<file path="config.mk">
export PLATFORM = asap7
export DESIGN_NAME = vga_line_loader
export DESIGN_NICKNAME = d
export VERILOG_FILES = /design/src/rtl/vga_line_loader.sv
export SDC_FILE = /design/constraint.sdc
export NUM_CORES = 1
export LEC_CHECK = 0
export ABC_AREA = 1
export BUFFER_PORTS_ARGS = -buffer_cell BUFx4_ASAP7_75t_R
export CORE_AREA = 3 3 17.7 17.9
export CORNER = BC
export CTS_CLUSTER_SIZE = 30
export DETAILED_ROUTE_END_ITERATION = 7
export DIE_AREA = 0 0 20.7 20.9
export GPL_ROUTABILITY_DRIVEN = 0
export PLACE_DENSITY = 0.64
export SLEW_MARGIN = 20
export SYNTH_ARGS = -nofsm -noshare
export SYNTH_HDL_FRONTEND = slang
export SYNTH_SLANG_ARGS = --single-unit
</file>
<file path="constraint.sdc">
# times in ps, capacitances in fF
create_clock -name iCLK -period 410 [get_ports iCLK]
set_input_delay 82 -clock iCLK [delete_from_list [all_inputs] [get_ports iCLK]]
set_output_delay 82 -clock iCLK [all_outputs]
set_load 5 [all_outputs]
</file>
<file path="src/rtl/vga_line_loader.sv">
// Line loader: fetches one line of 8-bit pixels from frame memory and streams them into the line FIFO.
// Build option LOADER_TEST_PATTERN_EN replaces the memory fetch with an internally generated pattern.
module vga_line_loader #(
   parameter int H_ACTIVE    = 1280,
   parameter int LINE_W      = 13,
   parameter int ADDR_W      = 25,
   parameter int BASE_ADDR   = 0,
   parameter int FIFO_DEPTH  = 2048,
   parameter int USEDW_W     = 11,
   parameter int MAX_PENDING = 8
) (
   input  logic              iCLK,
   input  logic              iRST,
   input  logic              iLOAD_REQ,
   input  logic [LINE_W-1:0] iLOAD_VLINE,
   input  logic              iABORT,
   output logic              oMEM_READ,
   output logic [ADDR_W-1:0] oMEM_ADDR,
   input  logic              iMEM_WAITREQUEST,
   input  logic              iMEM_READDATAVALID,
   input  logic [7:0]        iMEM_DATA,
   output logic [7:0]        oFIFO_WDATA,
   output logic              oFIFO_WREQ,
   input  logic [USEDW_W-1:0] iFIFO_WUSEDW,
   input  logic              iFIFO_WFULL,
   output logic              oBUSY,
   output logic              oLINE_DONE,
   output logic              oOVERRUN
);

   localparam int CNT_W  = $clog2(H_ACTIVE + 1);
   localparam int PEND_W = 4;
   localparam int CRED_W = USEDW_W + 1;

   typedef enum logic [2:0] {IDLE, ARM, FETCH, DRAIN, FLUSH} state_t;

   state_t              state_q;
   logic [LINE_W-1:0]   line_q;
   logic [ADDR_W-1:0]   rd_addr_q;
   logic [CNT_W-1:0]    issue_cnt_q, wr_cnt_q;
   logic [PEND_W-1:0]   pending_q;
   logic                mem_read_q, abort_q, req_q, line_done_q, overrun_q;

   logic                in_line, abort_now, accept, ret, wr_en, can_issue, mem_read_d;
   logic [CNT_W-1:0]    issue_cnt_d, wr_cnt_d;
   logic [PEND_W-1:0]   pending_d;
   logic [CRED_W-1:0]   credit_sum;

   assign in_line   = (state_q == FETCH) || (state_q == DRAIN);
   assign abort_now = (iABORT || abort_q) && (state_q != IDLE);

`ifdef LOADER_TEST_PATTERN_EN
   localparam bit TEST_PATTERN = 1'b1;
   logic unused_mem;
   assign unused_mem  = ^{iMEM_WAITREQUEST, iMEM_READDATAVALID, iMEM_DATA, rd_addr_q};
   assign accept      = 1'b0;
   assign ret         = 1'b0;
   assign wr_en       = (state_q == FETCH) && !abort_now &&
                        (iFIFO_WUSEDW < USEDW_W'(FIFO_DEPTH - 4));
   assign oFIFO_WDATA = wr_cnt_q[7:0] ^ line_q[7:0];
   assign oMEM_ADDR   = '0;
`else
   localparam bit TEST_PATTERN = 1'b0;
   assign accept      = mem_read_q && !iMEM_WAITREQUEST;
   // Returns with nothing outstanding are leftovers from before a reset.
   assign ret         = iMEM_READDATAVALID && (pending_q != '0);
   assign wr_en       = ret && in_line && !abort_now;
   assign oFIFO_WDATA = iMEM_DATA;
   assign oMEM_ADDR   = rd_addr_q;
`endif

   assign issue_cnt_d = issue_cnt_q + CNT_W'(accept);
   assign wr_cnt_d    = wr_cnt_q + CNT_W'(wr_en);

   always_comb begin
      pending_d = pending_q;
      if (accept && !ret)
         pending_d = pending_q + 1'b1;
      else if (!accept && ret)
         pending_d = pending_q - 1'b1;
   end

   // Credit is judged on the post-update counts so requests can issue back to back.
   assign credit_sum = CRED_W'(iFIFO_WUSEDW) + CRED_W'(pending_d) + CRED_W'(1);
   assign can_issue  = !TEST_PATTERN && (state_q == FETCH) && !abort_now &&
                       (issue_cnt_d < CNT_W'(H_ACTIVE)) &&
                       (pending_d < PEND_W'(MAX_PENDING)) &&
                       (credit_sum <= CRED_W'(FIFO_DEPTH - 4));
   assign mem_read_d = (mem_read_q && !accept) ? 1'b1 : can_issue;

   always_ff @(posedge iCLK or posedge iRST) begin
      if (iRST) begin
         state_q     <= IDLE;
         line_q      <= '0;
         rd_addr_q   <= '0;
         issue_cnt_q <= '0;
         wr_cnt_q    <= '0;
         pending_q   <= '0;
         mem_read_q  <= 1'b0;
         abort_q     <= 1'b0;
         req_q       <= 1'b0;
         line_done_q <= 1'b0;
         overrun_q   <= 1'b0;
      end else begin
         req_q       <= iLOAD_REQ;
         line_done_q <= 1'b0;
         pending_q   <= pending_d;
         mem_read_q  <= mem_read_d;
         issue_cnt_q <= issue_cnt_d;
         wr_cnt_q    <= wr_cnt_d;
         if (accept)
            rd_addr_q <= rd_addr_q + 1'b1;
         if ((wr_en && iFIFO_WFULL) || (in_line && iLOAD_REQ && !req_q))
            overrun_q <= 1'b1;

         case (state_q)
            IDLE: begin
               abort_q <= 1'b0;
               if (iLOAD_REQ) begin
                  line_q  <= iLOAD_VLINE;
                  state_q <= ARM;
               end
            end
            ARM: begin
               if (abort_now) begin
                  if (TEST_PATTERN) state_q <= IDLE;
                  else              state_q <= FLUSH;
               end else if (!iLOAD_REQ) begin
                  rd_addr_q   <= ADDR_W'(BASE_ADDR) + ADDR_W'(line_q) * ADDR_W'(H_ACTIVE);
                  issue_cnt_q <= '0;
                  wr_cnt_q    <= '0;
                  state_q     <= FETCH;
               end
            end
            FETCH, DRAIN: begin
               if (abort_now) begin
                  // A request already on the bus must be accepted before flushing.
                  if (TEST_PATTERN) begin
                     state_q <= IDLE;
                     abort_q <= 1'b0;
                  end else if (!mem_read_q || accept) begin
                     state_q <= FLUSH;
                     abort_q <= 1'b0;
                  end else begin
                     abort_q <= 1'b1;
                  end
               end else if (wr_cnt_d == CNT_W'(H_ACTIVE)) begin
                  line_done_q <= 1'b1;
                  state_q     <= IDLE;
               end else if ((state_q == FETCH) && (issue_cnt_d == CNT_W'(H_ACTIVE))) begin
                  state_q <= DRAIN;
               end
            end
            FLUSH: begin
               if (pending_d == '0)
                  state_q <= IDLE;
            end
            default: state_q <= IDLE;
         endcase
      end
   end

   assign oMEM_READ  = mem_read_q;
   assign oFIFO_WREQ = wr_en;
   assign oBUSY      = (state_q != IDLE);
   assign oLINE_DONE = line_done_q;
   assign oOVERRUN   = overrun_q;

endmodule

</file>
# Word level (Yosys, flattened, before mapping)
# Cells that the tools add are included.
# totals
reg_bits	72
latchBits	0
mem_bits_rw	0
mem_bits_ro	0
inputBits	39
output_inout_bits	38
n_memories	0
# classes
n_addsub	7
multipliers	1
div_mod_pow	0
order_cmp	3
eq_ne	12
n_shift	0
mux	28
n_bitwise	0
reduce_logical	35
# op_table
op	n
two-way mux 25 bit	4
two-way mux 11 bit	6
adder 25 x 1 -> 25 bit (second input constant)	1
two-way mux 3 bit	8
adder 11 x 1 -> 11 bit	2
== test 11 bit (second input constant)	2
logical AND 1 bit	16
multiplier 13 x 3 -> 16 bit (second input constant)	1
adder 11 x 4 -> 12 bit	1
adder 12 x 1 -> 12 bit (second input constant)	1
<= comparator 12 x 11 -> 1 bit (second input constant)	1
case mux 3 bit (4 select lines)	1
< comparator 11 bit (second input constant)	1
two-way mux 4 bit	2
== test 3 x 2 -> 1 bit (second input constant)	2
logical NOT 1 bit	6
two-way mux 1 bit	6
!= test 2 bit (second input constant)	3
!= test 3 bit (second input constant)	2
AND reduction 5 bit	1
adder 4 x 1 -> 4 bit (second input constant)	1
logical NOT 4 bit	1
logical OR 1 bit	4
< comparator 4 bit (second input constant)	1
11 further kinds	12

# Logic depth before layout (Yosys ltp)
# Gate-level depths: netlist (run 1).
# logic_depth
word_depth	11
mapped_depth	18
depth_no_buf	17

# Least setup slack after synthesis (run 1)
# OpenSTA, ideal clock, no wires.
# synth_timing
kind	flip-flop to flip-flop
startpoint	register line_q[3]
endpoint	register rd_addr_q[23], in the netlist oMEM_ADDR[23]
setup_ps	15.0
arrival_ps	322.1
slack_ps	72.9
stages_incl_launch_ff	19
path_cell_list	DFFASRHQNx1 > BUFx2 > XOR2x2 > AND2x2 > FAx1 > INVx1 > MAJx2 > MAJx2 > FAx1 > INVx1 > FAx1 > INVx1 > AO21x1 > OA21x2 > AO21x1 > NAND2x1 > OR3x1 > AO21x1 > OAI21x1
# synth_via
elab_chain_cells	4
# synth_rtl
element	line	rtl
start, declared	38	logic [LINE_W-1:0] line_q;
start signal, assigned	120	line_q <= iLOAD_VLINE;
multiplier 13 x 3 -> 16 bit	129	rd_addr_q <= ADDR_W'(BASE_ADDR) + ADDR_W'(line_q) * ADDR_W'(H_ACTIVE);
two-way mux 25 bit	128	end else if (!iLOAD_REQ) begin
two-way mux 25 bit	125	if (abort_now) begin
two-way mux 25 bit	116	case (state_q)
end signal, assigned	112	rd_addr_q <= rd_addr_q + 1'b1;
end signal, assigned	129	
end, declared	39	logic [ADDR_W-1:0] rd_addr_q;
# No other way between the ends.
# A chain may end at the register's enable or synchronous reset.

# Final worst setup path (run 1)
# Same ends and word-level chain as after synthesis.

==> run metrics, run 1 <==
Final ANT Viol Nets 0; Synth warnings 1; final setup violation count 0; vias per inst 6.07; # diodes 0; Max IR drop VDD approximately 5200 µV; DRT iter0 DRCs 100; clk root buf BUFx4; CTS tree built; placed cell count 749; area of the mapped netlist roughly 72 µm²; top cells by count, synth 75 x INVx1, 72 x DFFASRHQNx1, 63 x NOR2x1; CP Data Required Time 445 ps; max_cap viols 0; Hold WC Path Type in2reg; Die Width 20.7 µm; Final min period 355 ps; total grt overflow 0; post-synthesis sequential area ratio a little under two fifths; detailed placement HPWL about 1100 µm; Tot Pwr 1.84 mW; Simple-Gate Fraction of Synth Area between 20% and 30%; Reg2Reg Launch Point line_q[3]; routed wire length between 1000 and 1500 µm; clk buf depth 2; outcome finished, final reports clean; total power divided by cell area between 20000 and 25000 mW/mm²; number of CTS-inserted buffers 9; adder-cell share of the synthesized area 1.50%; WP data arrival between 300 and 400 ps; final hold viol count 0; Avg WL per Cell 1.79 µm; final worst-path cycle share 86.6%; XOR/XNOR Fraction of Synth Area 8.24%; filler cell count between 1000 and 1500; Clock transition at path regs roughly 18 ps; post-synth top area share 37.9%; hold_buf cts 0; Initial Utilization 33.8%; Hold Crit Start iLOAD_REQ; die footprint between 400 and 500 µm²; via count 4659; PortBufs 60; async set or reset register ratio after synthesis 100%; setup TNS 0 ps; Mapped Cells 534; largest net degree at the start of global routing 73; Synth-to-Final Area Change 18.3%; drt pass-1 iters 4; Syn Area/Cell 0.135 µm²; global-route wire length before repair 2200 µm; relative max-transition margin 55.1%; Worst Path Class, Setup reg2reg; # clock sinks 72; Setup Buffers After CTS 0; main combinational cell family by area after synthesis simple AND/OR/NAND/NOR gates; Post-CTS Resized 0; number of synthesized register bits 72; fmax 2820 MHz; largest area contributor in the netlist DFFASRHQNx1; leading post-synthesis cells by cell area DFFASRHQNx1 38%, NOR2x1 7.7%, XOR2x2 7.1%; Global Route Usage Sum 3.92%; H-tree depth 3; non-filler cells, final 767; Worst Hold Depth 1; complex-gate fraction of the synthesized area around 15%; pre-CTS setup slack 54.7 ps; layout cell share with drive strength beyond 1 29.1%; Post-synth top flop DFFASRHQNx1; I/O Pins 77; vias in the first global route 4463; Worst setup EP type register; CP startpoint line_q[3]; row count 54; post-synthesis cell type count 37; Clock Latency Late Sink 48 ps; clk_skew 3.69 ps; count leader, synth INVx1; final worst slack ~55 ps; crit-path max FO 5; slew at the pin with the worst max-slew slack 144 ps; R2R cell count 17; crit path launch type register; Core ar. 213 µm²; # DRC 0; unrepaired setup endpoints after global routing false; die height 20.9 µm; Final Slew Violations 0; Leak Pwr 45.0 nW; nets 697
## report_power, final
| part | switching (mW) | internal (mW) |
|---|---|---|
| Sequential | 0.132 | 0.386 |
| Clock | 0.0944 | 0.107 |
| Combinational | 0.573 | 0.549 |
| Total | 0.799 | 1.04 |
## per-stage QoR
stage | hold slack [ps] | area (µm²) | utilization [%]
2_1_floorplan | 44.9 | 75.1 | -
3_3_place_gp | 46.2 | 82.7 | 38.8
3_5_place_dp | 46.8 | 82.7 | 38.8
4_1_cts | 41.8 | 84.5 | 39.6
5_1_grt | 40.2 | 85.2 | 39.9
6_report | 44.3 | 85.2 | 39.9
## sequential cells by signal, summed over array words and instances, names as in the netlist, 3 cells and up
name	cells
oMEM_ADDR	25
line_q	13
state_q	3
pending_q	4
wr_cnt_q	11
issue_cnt_q	11
## worst max-delay path, cell delays in order (launching register included)
cell and delay, ps:
DFFASRHQNx1 60, XOR2x2 34, AND2x2 16, FAx1 13
INVx1 16, MAJx2 22, MAJx2 18, FAx1 13
INVx1 14, FAx1 20, INVx1 10, AO21x1 15
OA21x2 17, AO21x1 14, NAND2x1 10, OR3x1 24
AO21x1 19, OAI21x1 6
## cell type report
cell class / count / area, µm² / share of cell area (%)
inverters: 80 / 3.65 / 4.28
well taps: 108 / 3.15 / 3.70
multi-input cells: 355 / 39.1 / 46.0
flip-flops and latches: 72 / 27.3 / 32.0
tie cells: 72 / 3.15 / 3.70
repair buffers: 64 / 6.94 / 8.15
clock inverters: 1 / 0.0875 / 0.103
clock buffers: 15 / 1.78 / 2.09
## placed cells by master (no fill, tap or decap), types with 4 or more instances in the layout
cell          n
XNOR2x2       5
AOI21x1      12
BUFx4        69
TIEHIx1      72
NOR3x1        5
OR4x1         4
OA21x2       24
NAND2x1      46
OR3x1         4
NAND3x1      11
AND3x1       29
AO21x1       36
INVx1        74
NOR2x2        7
DFFASRHQNx1  72
OAI22x1       4
INVx2         5
NAND2x2       7
AND2x2       21
OAI21x1      22
NOR2x1       63
FAx1          4
XOR2x2       32
## final timing paths
kind                            endpoint  slack (ps)
min in group asynchronous   oMEM_ADDR[1]          51
min                                req_q          44
min reg2reg                 oMEM_ADDR[5]          48
max reg2reg                oMEM_ADDR[23]          55
max in group asynchronous  oMEM_ADDR[22]         304
max                        oMEM_ADDR[23]          55
## metal layers
metal  wire, µm  up-vias  global-route usage, %
M2          483     2569                   7.63
M5           80        2                   1.65
M6            0        0                 0.0138
M4          127       75                   1.90
M7            0        -                      0
M1            -     1843                      -
M3          682      170                   7.97
## kinds of logic after synthesis
group,after synthesis
simple gates,208
buf+inv,106
compound gates,104
flops,72
xor+xnor,37
fa+ha+maj,6
other cells,1
(Power assumes the default switching activity.)
==> run 2: changes to the inputs <==
- CTS_CLUSTER_DIAMETER: unset -> 20
- PLACE_DENSITY: 0.64 -> 0.66
- clock period: 410 -> 310 ps (I/O delays scaled with it)
==> run 2 against run 1 <==
The flow now finishes with violations (negative setup slack). Non-clock buffer count rose by 31. Sequential power rose by 27%. Clock power rose by 32%. First-iteration DRC count fell by 19%. Die area did not move. Worst hold slack got worse by 19 ps.
==> run metrics, run 2 (same netlist as run 1, synthesis figures left out) <==
outcome finished with violations (was finished, final reports clean); failing checks negative setup slack; hold_ws 25.6 ps (was 44.3 ps); relative max-transition margin 57.6% (was 55.1%); Crit path max-delay family adder cells (unchanged); max_cap viols 0 (unchanged); register area 27.3 µm² (unchanged); routed wire length 1380 µm (was 1370 µm); Worst Path Class, Setup reg2reg (unchanged); global-route wire length before repair 2200 µm (about the same); largest net degree at the start of global routing 38 (was 73); drt pass-1 iters 3 (was 4); Worst Hold End req_q (unchanged); H-tree depth 3 (unchanged); placed cell count 777 (was 749); Worst Hold Depth 1 (unchanged); Hold WC Path Type in2reg (unchanged); Hold Crit Start iLOAD_REQ (unchanged); I/O Pins 77 (unchanged); Final ANT Viol Nets 0 (unchanged); number of CTS-inserted buffers 9 (unchanged); non-filler cells, final 798 (was 767); CP Data Required Time 344 ps (was 445 ps); placed standard-cell area 85.3 µm² (was 82.7 µm²); WP data arrival 359 ps (was 390 ps); slowest stage delay, CP 45 ps (was 60 ps); M3 Wirelength 703 µm (was 682 µm); Global Route Usage Sum 3.93% (was 3.92%); Final min period 325 ps (was 355 ps); leading cell type in the layout, fill and taps excluded INVx1 (unchanged); slew at the pin with the worst max-slew slack 136 ps (was 144 ps); clk root buf BUFx4 (unchanged); slowest stage cell, crit path DFFASRHQNx1 (unchanged); row count 54 (unchanged); # diodes 0 (unchanged); most frequent cells in the layout 74 x INVx1, 72 x DFFASRHQNx1, 72 x TIEHIx1, 69 x BUFx4, 63 x NOR2x1 (unchanged); PortBufs 60 (unchanged); Largest register FFs 25 (unchanged); Leak Pwr 47.4 nW (was 45.0 nW); die footprint 433 µm² (unchanged); CTS tree built (unchanged); R2R setup slack -15 ps (was 55 ps); DRT iter0 DRCs 81 (was 100); detailed placement HPWL 1110 µm (was 1100 µm); crit-path max FO 3 (was 5); hold_buf cts 0 (unchanged); Tot Pwr 2.57 mW (was 1.84 mW); clk buf depth 2 (unchanged); Clock Latency Late Sink 47 ps (was 48 ps); Core ar. 213 µm² (unchanged); Initial Utilization 33.8% (unchanged); # clock sinks 72 (unchanged); total power divided by cell area 29300 mW/mm² (was 21600 mW/mm²); Worst setup EP type register (unchanged); via count 4777 (was 4659); Util after Layout 41.1% (was 39.9%); vias in the first global route 4582 (was 4463); Max IR drop VDD 6360 µV (was 5180 µV); final worst-path cycle share 105% (was 86.6%); fmax 3080 MHz (was 2820 MHz); WP buf/inv 3 (unchanged); final setup violation count 4 (was 0); Synth-to-Final Area Change 21.7% (was 18.3%); Clock transition at path regs 17 ps (was 18 ps); vias per inst 5.99 (was 6.07); Final Slew Violations 0 (unchanged); final hold viol count 0 (unchanged); Worst R2R End oMEM_ADDR[21] (was oMEM_ADDR[23]); die height 20.9 µm (unchanged); nets 728 (was 697); clk_skew 2.94 ps (was 3.69 ps); layout cell share with drive strength beyond 1 32.3% (was 29.1%); crit path launch type register (unchanged); unrepaired setup endpoints after global routing true (was false); Reg2Reg Launch Point line_q[1] (was line_q[3]); # DRC 0 (unchanged); WL M4 109 µm (was 127 µm); WL M2 495 µm (was 483 µm); filler cell count 1117 (was 1034); total grt overflow 0 (unchanged); crit-path cells XOR2x2 -> AND2x4 -> FAx1 -> INVx1 -> MAJx2 -> MAJx2 -> FAx1 -> INVx1 -> FAx1 -> INVx1 -> AO21x1 -> OA21x2 -> AO21x1 -> NAND2x1 -> OAI21x1 -> AO21x1 -> OAI21x1 (was XOR2x2 -> AND2x2 -> FAx1 -> INVx1 -> MAJx2 -> MAJx2 -> FAx1 -> INVx1 -> FAx1 -> INVx1 -> AO21x1 -> OA21x2 -> AO21x1 -> NAND2x1 -> OR3x1 -> AO21x1 -> OAI21x1); area of the multi-input gates 39.2 µm² (was 39.1 µm²); Die Width 20.7 µm (unchanged); Avg WL per Cell 1.73 µm (was 1.79 µm); finished layout cell area 87.6 µm² (was 85.2 µm²); final worst slack -15.1 ps (was 55.0 ps); R2R cell count 17 (unchanged)
## run 2: how the worst max path moves through the flow
stage	depth (start not counted)	startpoint	slack, ps	endpoint
CTS	17	line_q[3]	-15	oMEM_ADDR[21]
finish	17	line_q[1]	-15	oMEM_ADDR[21]
detailed placement	17	line_q[3]	-12	oMEM_ADDR[21]
global placement	17	line_q[3]	-10	oMEM_ADDR[21]
global route	17	line_q[3]	-27	oMEM_ADDR[23]
floorplan	17	line_q[1]	-21	oMEM_ADDR[23]
## run 2: what timing repair did
action	in CTS	in global routing
gates resized for setup	0	0
cloned	0	0
pin swaps	4	5
setup buffers	3	2
endpoints found under the setup margin	4	5
## run 2: cell type report
cell class                      count  area share, %
Clock buffer                       15           2.03
Tie cell                           72           3.59
Inverter                           80           4.16
Multi-Input combinational cell    355           44.7
Clock inverter                      1         0.0999
Tap cell                          108           3.59
Timing Repair Buffer               95           10.6
Sequential cell                    72           31.2
## run 2: stage by stage
step	TNS [ps]	worst slack, ps
finish	-43.8	-15.1
global route	-92.0	-27.0
detailed placement	-32.2	-11.7
CTS	-41.8	-14.7
floorplan	-76.0	-21.4
global placement	-27.1	-10.2
## run 2: worst register-to-register path, stage by stage, from the launching register on
cell,delay [ps]
DFFASRHQNx1,45
XOR2x2,25
AND2x4,15
FAx1,14
INVx1,11
MAJx2,20
MAJx2,20
FAx1,15
INVx1,16
FAx1,24
INVx1,9
AO21x1,15
OA21x2,18
AO21x1,17
NAND2x1,13
OAI21x1,9
AO21x1,20
OAI21x1,6
## run 2: power breakdown
| group | switching (mW) | internal, mW | leakage [nW] |
|---|---|---|---|
| Clock | 0.124 | 0.141 | 1.49 |
| Combinational | 0.813 | 0.837 | 37.8 |
| Sequential | 0.145 | 0.511 | 8.04 |
## run 2: layer usage
metal,up-vias,track usage [%]
M6,0,0.0275
M4,76,1.63
M7,-,0
M2,2623,7.57
M3,169,8.28
M5,4,1.60
M1,1905,-
==> run 3: changes to the inputs <==
==> constraint.sdc (replaced) <==
# times in ps, capacitances in fF
create_clock -name iCLK -period 310 [get_ports iCLK]
set_input_delay 0 -clock iCLK [delete_from_list [all_inputs] [get_ports iCLK]]
set_output_delay 0 -clock iCLK [all_outputs]
set_load 5 [all_outputs]
==> run 3 against run 2 <==
The flow still finishes with violations (negative setup slack). Critical path depth unchanged. Worst hold slack got worse by 25 ps. Global-route usage increased by 0.099 points. Via count increased by 1.7%. Total power increased by 1.3%. Critical endpoint unchanged. Cell count increased by 5.8%. Largest cell class unchanged. Final area increased by 4.2%. Register-to-register slack got worse by 2 ps. Sequential power about the same. Critical path type unchanged.
==> run metrics, run 3 (same netlist as run 1, synthesis figures left out) <==
non-filler cells, final 844 (was 798); clk root buf BUFx4 (unchanged); Clock transition at path regs 18 ps (was 17 ps); routed wire length 1430 µm (was 1380 µm); leading cell type in the layout, fill and taps excluded INVx1 (unchanged); detailed placement HPWL 1100 µm (was 1110 µm); die height 20.9 µm (unchanged); final worst slack -16.9 ps (was -15.1 ps); vias per inst 5.76 (was 5.99); WP data arrival 360 ps (was 359 ps); Avg WL per Cell 1.69 µm (was 1.73 µm); vias in the first global route 4720 (was 4582); row count 54 (unchanged); die footprint 433 µm² (unchanged); placed standard-cell area 84.8 µm² (was 85.3 µm²); # clock sinks 72 (unchanged); Initial Utilization 33.8% (unchanged); Leak Pwr 49.5 nW (was 47.4 nW); Util after Layout 42.8% (was 41.1%); nets 774 (was 728); global-route wire length before repair 2260 µm (was 2200 µm); Final ANT Viol Nets 0 (unchanged); # DRC 0 (unchanged); layout cell share with drive strength beyond 1 36.5% (was 32.3%); Worst Path Class, Setup reg2reg (unchanged); finished layout cell area 91.3 µm² (was 87.6 µm²); crit-path max FO 3 (unchanged); relative max-transition margin 72.5% (was 57.6%); Clock Latency Late Sink 48 ps (was 47 ps); outcome finished with violations (unchanged); clk buf depth 2 (unchanged); Hold WC Path Type in2out (was in2reg); Post-CTS Resized 0 (unchanged); largest net degree at the start of global routing 73 (was 38); Die Width 20.7 µm (unchanged); failing checks negative setup slack (unchanged); drt pass-1 iters 3 (unchanged); setup TNS -51.9 ps (was -43.8 ps); final worst-path cycle share 105% (about the same); I/O Pins 77 (unchanged); Max IR drop VDD 5890 µV (was 6360 µV); CP Data Required Time 343 ps (was 344 ps); Worst setup EP type register (unchanged); total grt overflow 0 (unchanged); H-tree depth 3 (unchanged); filler cell count 1086 (was 1117); placed cell count 772 (was 777); DRT iter0 DRCs 79 (was 81); via count 4859 (was 4777); fmax 3060 MHz (was 3080 MHz); Synth-to-Final Area Change 26.8% (was 21.7%); slew at the pin with the worst max-slew slack 88.0 ps (was 136 ps); number of CTS-inserted buffers 9 (unchanged); Final min period 327 ps (was 325 ps); crit path launch type register (unchanged); CTS tree built (unchanged); PortBufs 60 (unchanged); total power divided by cell area 28500 mW/mm² (was 29300 mW/mm²); # diodes 0 (unchanged); Core ar. 213 µm² (unchanged); clk_skew 3.37 ps (was 2.94 ps); Global Route Usage Sum 4.03% (was 3.93%); most frequent cells in the layout 74 x INVx1, 72 x DFFASRHQNx1, 72 x TIEHIx1, 69 x BUFx4, 63 x NOR2x1 (unchanged); Final Slew Violations 0 (unchanged); Largest register FFs 25 (unchanged); max_cap viols 0 (unchanged); unrepaired setup endpoints after global routing true (unchanged); final hold viol count 0 (unchanged); final setup violation count 4 (unchanged)
==> run 3: changes by cell type in the layout (fill, tap and decap cells not counted) <==
| cell | previous run | this run |
|---|---|---|
| BUFx6f | 2 | 1 |
| BUFx2 | 3 | 55 |
| BUFx16f | 0 | 2 |
| BUFx3 | 33 | 26 |
==> run 3: timing repair <==
action / CTS / global route
hold buffers: 48 / 4
hold endpoints to repair: 20 / 21
endpoints found under the setup margin: 4 / 5
setup buffers: 1 / 1
pin swaps: 3 / 1
==> run 3: path summary, 6_finish.rpt <==
kind / from / end / slack (ps) / depth (start not counted)
setup / recovery: line_q[3] / oMEM_ADDR[21] / -17 / 17
hold / removal: iMEM_DATA[5] / oFIFO_WDATA[5] / 0.1 / 0
setup reg to reg: line_q[3] / oMEM_ADDR[21] / -17 / 17
hold reg to reg: oMEM_ADDR[5] / oMEM_ADDR[5] / 47 / 2
max in group asynchronous: iRST / oMEM_ADDR[22] / 253 / 6
min in group asynchronous: iRST / line_q[1] / 6 / 5
==> run 3: per-layer routing <==
layer,share of wire (%),global-route usage [%],routed length (µm),vias up
M1,-,-,-,1998
M2,36,7.75,516,2626
M3,51,8.54,723,161
M4,8.0,1.68,114,70
M5,5.0,1.58,72,4
M6,0,0.0275,0,0
M7,0,0,0,-
==> run 3: area by class of cell <==
cell class	instances	area [µm²]	share of cell area (%)
Clock inverter	1	0.0875	0.0958
Timing Repair Buffer	141	13.0	14.2
Clock buffer	15	1.78	1.95
Multi-Input combinational cell	355	39.2	42.9
Sequential cell	72	27.3	29.9
Tap cell	108	3.15	3.45
Tie cell	72	3.15	3.45
Inverter	80	3.65	3.99
==> run 3: critical path, stage by stage (launching register included) <==
cell and delay, ps:
DFFASRHQNx1 46, XOR2x2 25, AND2x4 15, FAx1 14, INVx1 11, MAJx2 20, MAJx2 20, FAx1 15
INVx1 15, FAx1 22, INVx1 9, AO21x1 15, OA21x2 18, AO21x1 17, NAND2x1 14, OAI21x1 8
AO21x1 20, OAI21x1 6
==> run 3: power by group <==
part / switching (mW) / internal [mW] / total, mW
registers: 0.147 / 0.511 / 0.658
clock network: 0.124 / 0.141 / 0.265
logic: 0.822 / 0.860 / 1.68
total: 1.09 / 1.51 / 2.60
==> run 3: through the flow <==
stage          worst slack, ps  hold slack (ps)  total power [mW]
6_report                 -16.9            0.101              2.60
4_1_cts                  -16.9           0.0245              2.61
3_5_place_dp             -14.0            0.103              2.30
5_1_grt                  -28.6            0.116              2.71
2_1_floorplan            -21.4            -9.97              2.00
3_3_place_gp             -10.6            0.103              2.29
